`config.mk`:
```
export PLATFORM = asap7
export DESIGN_NAME = mod_arbiter
export DESIGN_NICKNAME = d
export VERILOG_FILES = /design/src/rtl/mod_arbiter.sv
export SDC_FILE = /design/constraint.sdc
export NUM_CORES = 1
export LEC_CHECK = 0
export BUFFER_PORTS_ARGS = -buffer_cell BUFx2_ASAP7_75t_R
export CORE_MARGIN = 2
export CORE_UTILIZATION = 42
export CORNER = TC
export DETAILED_ROUTE_END_ITERATION = 8
export GPL_TIMING_DRIVEN = 0
export PLACE_DENSITY = 0.73
export SLEW_MARGIN = 10
export SYNTH_ARGS = -nofsm -noshare
export SYNTH_HDL_FRONTEND = slang
export SYNTH_SLANG_ARGS = --single-unit
```
`constraint.sdc`:
```
# times in ps, capacitances in fF
create_clock -name clk_i -period 300 [get_ports clk_i]
set_input_delay 15 -clock clk_i [delete_from_list [all_inputs] [get_ports clk_i]]
set_output_delay 15 -clock clk_i [all_outputs]
set_load 2 [all_outputs]
```
`src/rtl/mod_arbiter.sv`:
```
// Round-robin arbiter/sequencer that shares one iterative WIDTH-bit mod unit between two requesters.
// Optional watchdog on the BUSY wait is compiled in with `define MOD_ARB_TIMEOUT_EN.
module mod_arbiter #(
  parameter int WIDTH = 32
`ifdef MOD_ARB_TIMEOUT_EN
  , parameter int TIMEOUT = 64
`endif
) (
  input  logic             clk_i,
  input  logic             reset_i,
  input  logic             req0_i,
  input  logic [WIDTH-1:0] a0_i,
  input  logic [WIDTH-1:0] b0_i,
  input  logic             req1_i,
  input  logic [WIDTH-1:0] a1_i,
  input  logic [WIDTH-1:0] b1_i,
  output logic             ack0_o,
  output logic             ack1_o,
  output logic             done0_o,
  output logic             done1_o,
  output logic [WIDTH-1:0] result_o,
  output logic             err_o,
  output logic             mod_en_o,
  output logic [WIDTH-1:0] mod_a_o,
  output logic [WIDTH-1:0] mod_b_o,
  input  logic [WIDTH-1:0] mod_result_i,
  input  logic             mod_we_i,
  output logic [1:0]       state_o
);

  typedef enum logic [1:0] {IDLE = 2'd0, BUSY = 2'd1, RESP = 2'd2} state_e;

  state_e           state_q, state_d;
  logic             owner_q, owner_d;
  logic             ptr_q, ptr_d;
  logic             zb_q, zb_d;
  logic             ack0_q, ack0_d, ack1_q, ack1_d;
  logic             done0_q, done0_d, done1_q, done1_d;
  logic             err_q, err_d;
  logic             mod_en_q, mod_en_d;
  logic [WIDTH-1:0] result_q, result_d;
  logic [WIDTH-1:0] mod_a_q, mod_a_d, mod_b_q, mod_b_d;
  logic             grant;
  logic [WIDTH-1:0] sel_a, sel_b;
`ifdef MOD_ARB_TIMEOUT_EN
  localparam int CW = $clog2(TIMEOUT + 1);
  logic [CW-1:0]    cnt_q, cnt_d;
`endif

  // Requesters only handshake via Ack/Done: Req is held until Ack, Done marks Result/Err valid.
  always_comb begin
    state_d  = state_q;
    owner_d  = owner_q;
    ptr_d    = ptr_q;
    zb_d     = zb_q;
    ack0_d   = 1'b0;
    ack1_d   = 1'b0;
    done0_d  = 1'b0;
    done1_d  = 1'b0;
    err_d    = 1'b0;
    mod_en_d = mod_en_q;
    result_d = result_q;
    mod_a_d  = mod_a_q;
    mod_b_d  = mod_b_q;
    grant    = (req0_i && req1_i) ? ptr_q : req1_i;
    sel_a    = grant ? a1_i : a0_i;
    sel_b    = grant ? b1_i : b0_i;
`ifdef MOD_ARB_TIMEOUT_EN
    cnt_d    = cnt_q;
`endif
    case (state_q)
      IDLE: begin
        mod_en_d = 1'b0;
        if (req0_i || req1_i) begin
          owner_d = grant;
          mod_a_d = sel_a;
          mod_b_d = sel_b;
          ack0_d  = ~grant;
          ack1_d  = grant;
          if (sel_b != '0) begin
            state_d  = BUSY;
            mod_en_d = 1'b1;
`ifdef MOD_ARB_TIMEOUT_EN
            cnt_d    = '0;
`endif
          end else begin
            state_d = RESP;
            zb_d    = 1'b1;
          end
        end
      end
      BUSY: begin
        if (mod_we_i) begin
          state_d  = RESP;
          mod_en_d = 1'b0;
          result_d = mod_result_i;
          done0_d  = ~owner_q;
          done1_d  = owner_q;
`ifdef MOD_ARB_TIMEOUT_EN
        end else if (cnt_q == CW'(TIMEOUT - 1)) begin
          state_d  = RESP;
          mod_en_d = 1'b0;
          result_d = '0;
          err_d    = 1'b1;
          done0_d  = ~owner_q;
          done1_d  = owner_q;
        end else begin
          cnt_d = cnt_q + 1'b1;
`endif
        end
      end
      RESP: begin
        mod_en_d = 1'b0;
        // Zero-divisor runs spend an extra RESP cycle so Done lands one cycle after Ack.
        if (zb_q) begin
          zb_d     = 1'b0;
          result_d = '0;
          err_d    = 1'b1;
          done0_d  = ~owner_q;
          done1_d  = owner_q;
        end else begin
          ptr_d   = ~owner_q;
          state_d = IDLE;
        end
      end
      default: state_d = IDLE;
    endcase
  end

  always_ff @(posedge clk_i) begin
    if (reset_i) begin
      state_q  <= IDLE;
      owner_q  <= 1'b0;
      ptr_q    <= 1'b0;
      zb_q     <= 1'b0;
      ack0_q   <= 1'b0;
      ack1_q   <= 1'b0;
      done0_q  <= 1'b0;
      done1_q  <= 1'b0;
      err_q    <= 1'b0;
      mod_en_q <= 1'b0;
      result_q <= '0;
      mod_a_q  <= '0;
      mod_b_q  <= '0;
`ifdef MOD_ARB_TIMEOUT_EN
      cnt_q    <= '0;
`endif
    end else begin
      state_q  <= state_d;
      owner_q  <= owner_d;
      ptr_q    <= ptr_d;
      zb_q     <= zb_d;
      ack0_q   <= ack0_d;
      ack1_q   <= ack1_d;
      done0_q  <= done0_d;
      done1_q  <= done1_d;
      err_q    <= err_d;
      mod_en_q <= mod_en_d;
      result_q <= result_d;
      mod_a_q  <= mod_a_d;
      mod_b_q  <= mod_b_d;
`ifdef MOD_ARB_TIMEOUT_EN
      cnt_q    <= cnt_d;
`endif
    end
  end

  assign ack0_o   = ack0_q;
  assign ack1_o   = ack1_q;
  assign done0_o  = done0_q;
  assign done1_o  = done1_q;
  assign err_o    = err_q;
  assign mod_en_o = mod_en_q;
  assign result_o = result_q;
  assign mod_a_o  = mod_a_q;
  assign mod_b_o  = mod_b_q;
  assign state_o  = state_q;

endmodule
```
== Yosys cells after proc, flatten, opt, wreduce, memory -nomap -nowiden ==
Index checks and enable logic that the tools add are counted.
Cells by class
  eq/ne operators: 7
  mux-type cells: 25
  bitwise gates (word level): 6
  reduce and logical (&&, ||, !) cells: 15
Operators by type and width (count)
  2-to-1 mux 32 bit: 4
  one-hot mux 32 bit (2 select lines): 1
  nonzero test 32 bit: 1
  2-to-1 mux 1 bit: 11
  inequality test 2 bit, second input constant: 5
  AND reduction 3 bit: 3
  2-to-1 mux 2 bit: 4
  inverter 1 bit: 6
  one-hot mux 1 bit (2 select lines): 3
  one-hot mux 2 bit (3 select lines): 1
  AND reduction 2 bit: 3
  nonzero test 2 bit: 2
  one-hot mux 1 bit (3 select lines): 1
  nonzero test 3 bit: 1
  OR reduction 3 bit: 1
  == test 2 x 1 -> 1 bit, second input constant: 1
  == test 2 bit, second input constant: 1
  logical NOT 2 bit: 1
  OR reduction 2 bit: 1
  logical AND 1 bit: 1
  logical OR 1 bit: 1
Storage, ports and cells
  register bits after elaboration: 107
  input bits: 165
  word-level logic and storage cells: 66

== Logic depth before layout (Yosys ltp) ==
Gate-level depths: netlist of the first run.
  depth in word-level cells: 7
  depth in mapped cells: 7
  gate-level depth less buffers: 5

== Worst setup path before layout of the first run ==
Ideal clock, no wire load.
  kind: flip-flop to flip-flop
  from: register state_q[0], in the netlist state_o[0]
  to: register result_q[10], in the netlist result_o[10]
  library setup time: 20.9 ps
  data arrival time: 223.7 ps
  required time: 279.1 ps
  setup slack: 55.4 ps
  cell stages (with the launch flop): 8
  path buffers: 2
  clock period less this slack: 244.6 ps
  cells stage by stage: DFFHQNx1 > INVx3 > AND3x1 > BUFx6f > AO21x2 > BUFx6f > OA21x2 > NOR2x2
Between the ends
  cells in the longest elaborated chain, start to end: 3
  elaborated cells on any way between the ends: 7
  classes of those cells: eq/ne (4); mux (1); reduce/logical (2)
Ends and longest elaborated chain
  start: declaration: line 33  | state_e state_q, state_d;
  start signal: assignment: line 149  | state_q <= state_d;
  == test 2 bit or == test 2 x 1 -> 1 bit (tied branches): line 71  | case (state_q)
  inequality test 2 bit (no line) or nonzero test 2 bit (tied branches)
  AND reduction 3 bit (no line)
  end signal: assignment: line 159  | result_q <= result_d;
  end: declaration: line 41  | logic [WIDTH-1:0] result_q, result_d;
Several ways; a longest one is shown, not always the timed one.
A chain may end at the register's enable or synchronous reset.

== Worst setup path after layout of the first run ==
  from: register ptr_q
  to: register mod_a_q[26], in the netlist mod_a_o[26]
Between the ends
  cells in the longest elaborated chain, start to end: 2
Ends and longest elaborated chain
  start: declaration: line 35  | logic ptr_q, ptr_d;
  start signal: assignment: line 151  | ptr_q <= ptr_d;
  2-to-1 mux 1 bit: line 65  | grant = (req0_i && req1_i) ? ptr_q : req1_i;
  2-to-1 mux 32 bit: line 66  | sel_a = grant ? a1_i : a0_i;
  end signal: assignment: line 160  | mod_a_q <= mod_a_d;
  end: declaration: line 42  | logic [WIDTH-1:0] mod_a_q, mod_a_d, mod_b_q, mod_b_d;
No other way between the ends.

==> impl_metrics.csv, run 1 <==
group,metric,value,unit
hold_path,hold_class,"input port to flop",
clock_tree,clk_latency,66,ps
synth,syn-num-nets,845,
critical_path,critPathRequiredTime,354,ps
synth,synth_area,81.3,um2
synth,synth_xor_area_share,0,%
grt,first_global_vias,7316,
floorplanning,core,187,um2
timing,whs,5.12,ps
power_and_ir_drop,p_total,1.29,mW
synth,synth_cells,680,
route,viasPerCell,6.33,
synth,ys_ff_latch,107,
clock_tree,cts_setup_buffers,0,
critical_path,start_kind,"flop",
critical_path,timing_worst_setup_path_type,"flop to flop",
grt,grt_pass1_wl,3.89,mm
grt,track_usage,9.42,%
synth,synth_compound_area_share,22.6,%
final_layout,drive_gt1_share,55.9,%
synth,synthSimpleGateAreaFrac,27.6,%
final_layout,finalInstanceArea,116,um2
timing,min_period,265,ps
timing,worst_pin_slew,100,ps
clock_tree,cts_buffer_depth,2,
floorplanning,start_util,43.6,%
final_layout,finish.utilization,62.1,%
status,status,"completed",
timing,timing.final.max_slew_violations,0,
synth,ys_types,27,
clock_tree,cts_sinks,107,
critical_path,cpPeakStageDelay,70,ps
floorplanning,num_io_pins,269,
final_layout,seq_area,31.2,um2
power_and_ir_drop,p_leak,103,nW
critical_path,path_max_fanout,10,
floorplanning,die_h,17.9,um
power_and_ir_drop,max-vdd-ir-drop,4.96,mV
final_layout,finalNonFillerCells,1198,
floorplanning,dieArea,321,um2
placed_design,portBuffers,267,
final_layout,multi_input_area,40.7,um2
placed_design,dp_hpwl,1.98,mm
clock_tree,root_buffer,"BUFx4",
clock_tree,cts_tree,"built",
clock_tree,cts_made_buffers,9,
timing,setup_viol,0,
placed_design,placed_cells,1047,
placed_design,gp_congestion,0.569,
flow_run,max_cap_violations,0,
timing,fin_crit_sh,88.3,%
route,wl,2.60,mm
route,ant_nets,0,
clock_tree,clkTransAtPathRegs,32,ps
critical_path,cp-end-kind,"flop",
timing,setup_ws,35.2,ps
timing,rsz0062_at_grt,"false",
final_layout,nets,1258,
final_layout,fillers,1003,
clock_tree,h-tree-depth,3,
timing,fmax,3780,MHz
power_and_ir_drop,p_per_area,11200,nW/um2
route,drcViolationCount,0,
grt,gr-total-overflow,0,
route,drtIter0Drc,129,
grt,grt_max_degree,18,
placed_design,place_ws,38.2,ps
timing,clock_skew,4.21,ps
route,post_drt_wl_per_cell,2.17,um
critical_path,crit_arrival,319,ps
placed_design,dpl_cell_area,104,um2
synth,yosysSeqAreaShare,38.4,%
route,vias,7587,
synth,yosys_warnings,1,
critical_path,critPathSlowestCell,"DFFHQNx1",
synth,synth_comb_area_leader,"simple AND/OR/NAND/NOR gates",
synth,synth-adder-area-share,0,%
final_layout,syn_to_final_growth,42.6,%
timing,hold_violations,0,
final_layout,diodes,0,
critical_path,path_cells,"NAND2x1, BUFx3, BUFx2, AND3x1, AO21x1, OA211x2",
floorplanning,dieWidth,17.9,um
timing,setup_tns,0,ps
synth,syn_area_per_cell,0.120,um2
timing,max-slew-margin-rel,68.6,%
floorplanning,rows,50,
route,dr.pass1.iters,3,
==> worst max-delay path: cells and delay by family, from the launching register on <==
| kind | cells | cell delay (ps) |
|---|---|---|
| compound gates | 2 | 44 |
| buf+inv | 2 | 73 |
| flops | 1 | 70 |
| simple gates | 2 | 62 |
==> layout by cell type (no fill, tap or decap), types with 4 or more instances in the layout <==
cell,netlist,routed
OR3x1,6,6
AO21x1,67,67
BUFx4,0,9
OA21x2,32,32
DFFHQNx1,107,107
NOR2x2,28,28
OA211x2,67,67
NAND2x1,100,100
BUFx4f,3,4
OR4x1,19,19
BUFx6f,4,4
INVx1,108,108
AND2x2,5,5
BUFx2,38,441
AND3x1,68,68
NOR2x1,5,5
BUFx3,9,9
==> repair_timing <==
action | in CTS | in global routing
hold buffers | 134 | 1
gates resized for setup | 0 | 0
endpoints found under the hold margin | 99 | 1
==> sequential cells by signal, summed over array words and instances, names as in the netlist <==
signal,cells
mod_a_o,32
ptr_q,1
zb_q,1
mod_en_o,1
done0_o,1
ack0_o,1
result_o,32
done1_o,1
state_o,2
mod_b_o,32
err_o,1
owner_q,1
ack1_o,1
==> routing by layer <==
metal	vias to the layer above	track usage (%)	wire length, um
M3	544	17.5	1130
M2	3794	19.0	921
M4	180	4.81	323
M6	0	0	0
M1	3069	-	-
M5	0	5.16	223
M7	-	0	0
==> final cells by class <==
type / instances / share of cell area [%]
clock inverter: 2 / 0.189
clock buffer: 14 / 1.89
inverter: 110 / 4.19
buffer: 54 / 3.87
sequential: 107 / 26.9
tap: 100 / 2.52
timing repair buffer: 402 / 25.3
multi-input combinational: 409 / 35.1
==> Yosys cell counts <==
master      n  share of area, %
INVx1     108               5.8
DFFHQNx1  107                38
NAND2x1   100                11
AND3x1     68               7.3
AO21x1     67               7.2
OA211x2    67               9.6
BUFx2      38               3.4
OA21x2     32               4.0
NOR2x2     28               5.0
OR4x1      19               2.4
BUFx3       9              0.97
OR3x1       6              0.65
AND2x2      5              0.54
NOR2x1      5              0.54
BUFx6f      4              0.72
BUFx4f      3              0.43
AO211x2     2              0.57
OAI21x1     2              0.29
OR2x2       2              0.22
AO21x2      1              0.13
AO22x2      1              0.18
AO32x1      1              0.14
AO32x2      1              0.16
AOI221x1    1              0.25
INVx2       1             0.072
INVx3       1             0.090
OR3x2       1              0.13
==> path summary, 6_finish.rpt <==
check / start / endpoint / slack [ps] / depth (start not counted)
max: ptr_q / mod_a_o[26] / 35 / 6
min: a1_i[8] / mod_a_o[8] / 5 / 4
max reg2reg: ptr_q / mod_a_o[26] / 35 / 6
min reg2reg: zb_q / err_o / 68 / 2
==> cell families (layout without fill, tap and decap cells) <==
logic type,Yosys count,count (layout)
compound gates,175,175
buf+inv,164,582
simple gates,234,234
flops,107,107
==> report_power, final <==
group	internal (mW)	total [mW]	switching [mW]
logic	0.232	0.458	0.226
clock network	0.148	0.294	0.146
registers	0.503	0.541	0.0377
Power figures use the tool's default switching activity.
==> run 2: changes to the inputs <==
- ABC_AREA: default -> 1
==> run 2 against run 1 <==
Compared with the run above:
- the flow now finishes with violations (setup timing)
- count of clock-buffer cells in the layout unchanged
- sequential cell count unchanged
- critical path depth up 7
- highest routed layer unchanged
- critical endpoint is now state_o[0]
- first-iteration DRC count up 27%
- non-clock buffer count grew 177
- critical path type unchanged
- total power grew 9.0%
- clock power up 3%
- combinational power up 22%
==> impl_metrics.csv, run 2 <==
group,metric,value,unit
timing,max-slew-margin-rel,82.2,%
grt,track_usage,9.94,%
timing,rsz0062_at_grt,"true",
power_and_ir_drop,p_total,1.41,mW
clock_tree,cts_buffer_depth,2,
synth,syn-num-nets,811,
timing,clock_skew,4.28,ps
final_layout,syn_to_final_growth,63.0,%
synth,ys_top_cells_by_count,"171 x INVx1, 107 x DFFHQNx1, 85 x AO32x1",
synth,synth.most_common_cell,"INVx1",
clock_tree,root_buffer,"BUFx4",
final_layout,fillers,845,
placed_design,dpl_cell_area,100,um2
timing,setup_tns,-44.0,ps
final_layout,diodes,0,
timing,worst_pin_slew,56.9,ps
critical_path,crit_path_end,"state_o[0]",
grt,grt_pass1_wl,3.87,mm
grt,gr-total-overflow,0,
clock_tree,clk_latency,66,ps
synth,synth_largest_area_cell,"DFFHQNx1",
critical_path,crit_arrival,368,ps
floorplanning,dieArea,310,um2
timing,fin_crit_sh,105,%
synth,ys_ff_latch,107,
critical_path,cp-end-kind,"flop",
final_layout,final_cell_mix,"608 x BUFx2, 170 x INVx1, 107 x DFFHQNx1, 85 x AO32x1, 67 x NAND2x1",
synth,yosys.area.top_type_share,40.2,%
route,drcViolationCount,0,
clock_tree,clkTransAtPathRegs,30,ps
placed_design,portBuffers,267,
critical_path,reg2reg_to,"state_o[0]",
status,violations,"setup timing",
timing,timing.final.max_slew_violations,0,
final_layout,mostFrequentLayoutCell,"BUFx2",
critical_path,reg2reg_slack,-14,ps
power_and_ir_drop,max-vdd-ir-drop,4.71,mV
final_layout,finalInstanceArea,127,um2
critical_path,critPathRequiredTime,354,ps
timing,hold_violations,0,
route,drtIter0Drc,164,
floorplanning,start_util,43.5,%
timing,fmax,3180,MHz
final_layout,finish.utilization,70.9,%
route,post_drt_wl_per_cell,2.13,um
critical_path,start_kind,"flop",
timing,setup_viol,4,
synth,yosysSeqAreaShare,40.2,%
status,status,"finished with violations",
hold_path,holdPathStages,4,
timing,setup_ws,-14.0,ps
placed_design,place_ws,-30.9,ps
power_and_ir_drop,p_per_area,11100,nW/um2
synth,syn_area_per_cell,0.120,um2
floorplanning,dieWidth,17.6,um
grt,grt_max_degree,18,
synth,yosys_warnings,1,
hold_path,hold_class,"input port to flop",
power_and_ir_drop,p_leak,113,nW
grt,first_global_vias,7433,
floorplanning,num_io_pins,269,
synth,ys.flop_type,"DFFHQNx1",
final_layout,seq_area,31.2,um2
placed_design,placed_cells,1011,
timing,whs,3.80,ps
clock_tree,cts_made_buffers,9,
synth,netlist_top_cells_area,"DFFHQNx1 40%, AO32x1 13%, INVx1 9.6%",
final_layout,drive_gt1_share,56.2,%
critical_path,critPathLaunch,"ptr_q",
synth,synth_area,77.7,um2
route,dr.pass1.iters,4,
critical_path,reg2reg_from,"ptr_q",
synth,ys_types,22,
route,ant_nets,0,
route,vias,8384,
floorplanning,die_h,17.6,um
final_layout,multi_input_area,34.7,um2
critical_path,path_max_fanout,6,
timing,min_period,314,ps
final_layout,nets,1412,
floorplanning,core,179,um2
synth,synth_cells,646,
placed_design,gp_congestion,0.562,
clock_tree,cts_tree,"built",
route,wl,2.88,mm
clock_tree,h-tree-depth,3,
critical_path,timing_worst_setup_path_type,"flop to flop",
placed_design,dp_hpwl,1.91,mm
critical_path,r2r_cells,13,
flow_run,max_cap_violations,0,
final_layout,finalNonFillerCells,1350,
route,viasPerCell,6.21,
clock_tree,cts_sinks,107,
floorplanning,rows,49,
synth,ys_async_sr_fraction,0,%
[run 2: cell families after synthesis]
logic type / synth area share (%)
compound gates: 22.0
simple gates: 22.7
buf+inv: 15.2
flops: 40.2
[run 2: critical path: stages (launching register included)]
cell and delay, ps:
DFFHQNx1 72, NAND2x2 24, BUFx3 23, NAND2x2 15, BUFx6f 25, NAND2x1 16, NAND2x1 12, NAND2x1 13
NOR2x1 13, NAND2x1 17, NOR2x1 18, NAND2x2 20, NAND2x1 15, AOI21x1 14
[run 2: power breakdown]
group	switching (mW)	internal, mW	leakage, nW
clock network	0.147	0.156	3.41
logic	0.280	0.279	85.7
registers	0.0210	0.528	23.9
total	0.448	0.962	113
[run 2: what timing repair did]
action,4_1_cts,5_1_grt
cloned,1,0
endpoints found under the hold margin,96,42
setup endpoints to repair,23,19
pin swaps,5,2
gates resized for setup,2,5
setup buffers,4,5
hold buffers,207,106
[run 2: final cells by class]
type	count	area share [%]
tap	98	2.26
clock buffer	14	1.80
clock inverter	2	0.311
sequential	107	24.6
buffer	43	3.40
timing repair buffer	590	34.2
multi-input combinational	323	27.4
inverter	173	6.02
[run 2: how the worst min path moves through the flow]
stage                   to       startpoint
6_report       result_o[0]  mod_result_i[0]
5_1_grt        result_o[0]  mod_result_i[0]
4_1_cts        mod_a_o[29]         a0_i[29]
3_5_place_dp   mod_a_o[16]         a1_i[16]
3_3_place_gp   mod_a_o[16]         a1_i[16]
2_1_floorplan   mod_a_o[0]          a1_i[0]
[run 2: layer usage]
layer  vias to the layer above  GRT usage (%)  wire length (um)
M1                        3312              -                 -
M4                         195           5.95               451
M5                           0           4.69               250
M3                         708           19.3              1320
M6                           0              0                 0
M2                        4169           18.9               857
M7                           -              0                 0
==> run 3: changes to the inputs <==
- CAP_MARGIN: default -> 15
- CORE_UTILIZATION: 42 -> 45
- PLACE_DENSITY: 0.73 -> 0.8
- clock period: 300 -> 257 ps (I/O delays scaled with it)
==> run 3 against run 2 <==
Compared with the run above:
- the run still ends with setup timing unresolved
- total power grew 16%
- count of clock-buffer cells in the layout shrank 3
- cell area grew 2.4%
- sequential cell count is the same
- maximum frequency grew 0.51%
- sequential share of layout area shrank 0.58 points
- wire length grew 13%
- worst setup slack lost 41 ps
- clock skew grew 0.35 ps
- critical path depth shrank 1
- critical path type unchanged
- highest routed layer is now M7
==> impl_metrics.csv, run 3 (synthesis gave the netlist of run 2 again) <==
group,metric,value,unit
status,status,"finished with violations",
status,violations,"setup timing",
route,drcViolationCount,0,
critical_path,critPathSlowestCell,"DFFHQNx1",
final_layout,syn_to_final_growth,66.9,%
timing,hold_violations,0,
floorplanning,start_util,45.9,%
placed_design,dp_hpwl,1.85,mm
final_layout,finalInstanceArea,130,um2
power_and_ir_drop,p_leak,116,nW
clock_tree,cts_sinks,107,
final_layout,diodes,0,
clock_tree,clkTransAtPathRegs,37,ps
critical_path,crit_family,"simple AND/OR/NAND/NOR gates",
clock_tree,root_buffer,"BUFx4",
critical_path,timing_worst_setup_path_type,"flop to flop",
floorplanning,dieWidth,17.1,um
power_and_ir_drop,p_per_area,12600,nW/um2
route,wl,3.25,mm
timing,setup_ws,-55.4,ps
timing,fin_crit_sh,122,%
placed_design,dpl_cell_area,100,um2
critical_path,path_max_fanout,10,
critical_path,path_cells,"NAND2x2, BUFx6f, BUFx12f, NAND3x1, NAND2x1, NAND2x1, NOR2x1, NAND2x1, NOR2x1, NAND2x2, NAND2x1, AND2x2",
route,vias,9104,
critical_path,cp_common_cell,"NAND2x1",
critical_path,crit_arrival,370,ps
timing,rsz0062_at_grt,"true",
placed_design,place_ws,-54.1,ps
final_layout,multi_input_area,35.2,um2
critical_path,cp.buffers_inverters,2,
floorplanning,num_io_pins,269,
timing,min_period,312,ps
critical_path,start_kind,"flop",
timing,setup_viol,4,
final_layout,nets,1442,
timing,setup_tns,-205,ps
hold_path,hold_class,"input port to flop",
floorplanning,die_h,17.1,um
final_layout,mostFrequentLayoutCell,"BUFx2",
final_layout,drive_gt1_share,57.8,%
floorplanning,core,169,um2
grt,grt_pass1_wl,4.06,mm
route,ant_nets,0,
timing,max-slew-margin-rel,81.7,%
final_layout,final_cell_mix,"621 x BUFx2, 169 x INVx1, 107 x DFFHQNx1, 85 x AO32x1, 65 x NAND2x1",
clock_tree,cts_tree,"built",
floorplanning,rows,48,
critical_path,cp-end-kind,"flop",
placed_design,portBuffers,267,
flow_run,max_cap_violations,0,
critical_path,cpPeakStageDelay,70,ps
route,post_drt_wl_per_cell,2.36,um
timing,fmax,3200,MHz
timing,worst_pin_slew,58.4,ps
route,dr.pass1.iters,4,
grt,first_global_vias,7560,
clock_tree,h-tree-depth,3,
final_layout,seq_area,31.2,um2
final_layout,fillers,689,
floorplanning,dieArea,294,um2
route,drtIter0Drc,205,
critical_path,critPathRequiredTime,315,ps
grt,grt_max_degree,20,
power_and_ir_drop,p_total,1.64,mW
timing,clock_skew,4.63,ps
grt,track_usage,10.8,%
power_and_ir_drop,max-vdd-ir-drop,5.24,mV
clock_tree,cts_buffer_depth,2,
placed_design,gp_congestion,0.571,
clock_tree,clk_latency,68,ps
grt,gr-total-overflow,0,
clock_tree,cts_made_buffers,9,
timing,timing.final.max_slew_violations,0,
route,viasPerCell,6.61,
==> run 3: path summary, 6_finish.rpt <==
kind,from,depth (start not counted),slack [ps],end
setup / recovery,ptr_q,12,-55,state_o[1]
hold reg to reg,owner_q,1,58,done0_o
setup reg to reg,ptr_q,12,-55,state_o[1]
hold / removal,b1_i[7],5,1,mod_b_o[7]
==> run 3: metal layers <==
metal  track usage [%]  share of wire [%]  vias up  wire length [um]
M1                   -                  -     3372                 -
M2                19.5                 27     4538               888
M3                20.7                 49      967              1590
M4                7.38                 15      219               503
M5                5.61                8.2        4               268
M6                   0              0.031        4                 1
M7               0.192               0.12        -                 4
==> run 3: layout make-up <==
type                       instances  area share, %
timing repair buffer             620           35.2
buffer                            43           3.79
tap                               96           2.16
clock inverter                     5          0.629
multi-input combinational        323           27.1
sequential                       107           24.1
inverter                         173           5.90
clock buffer                      11           1.14
==> run 3: worst reg2reg max path: stages (launching register included) <==
cell and delay (ps):
DFFHQNx1 70, NAND2x2 25, BUFx6f 27, BUFx12f 26, NAND3x1 19, NAND2x1 18, NAND2x1 13, NOR2x1 14
NAND2x1 12, NOR2x1 18, NAND2x2 17, NAND2x1 20, AND2x2 23
==> run 3: per-stage QoR <==
step,std cells,utilization (%),hold WS [ps]
4_1_cts,1243,70.2,-38.0
3_3_place_gp,1009,59.2,37.8
2_1_floorplan,646,-,21.0
5_1_grt,1378,76.6,-0.553
6_report,1378,76.6,1.19
3_5_place_dp,1009,59.2,38.0
==> run 3: report_power, final <==
group / switching [mW] / leakage (nW) / internal, mW
clock network: 0.191 / 2.72 / 0.125
registers: 0.0255 / 23.9 / 0.616
logic: 0.344 / 89.5 / 0.335
total: 0.561 / 116 / 1.08
==> run 3: what timing repair did <==
| action | in CTS | in global routing |
|---|---|---|
| pin swaps | 9 | 10 |
| setup buffers | 9 | 5 |
| gates resized for setup | 10 | 19 |
| endpoints found under the setup margin | 98 | 76 |
| endpoints found under the hold margin | 97 | 54 |
| cloned | 0 | 2 |
| hold buffers | 209 | 128 |
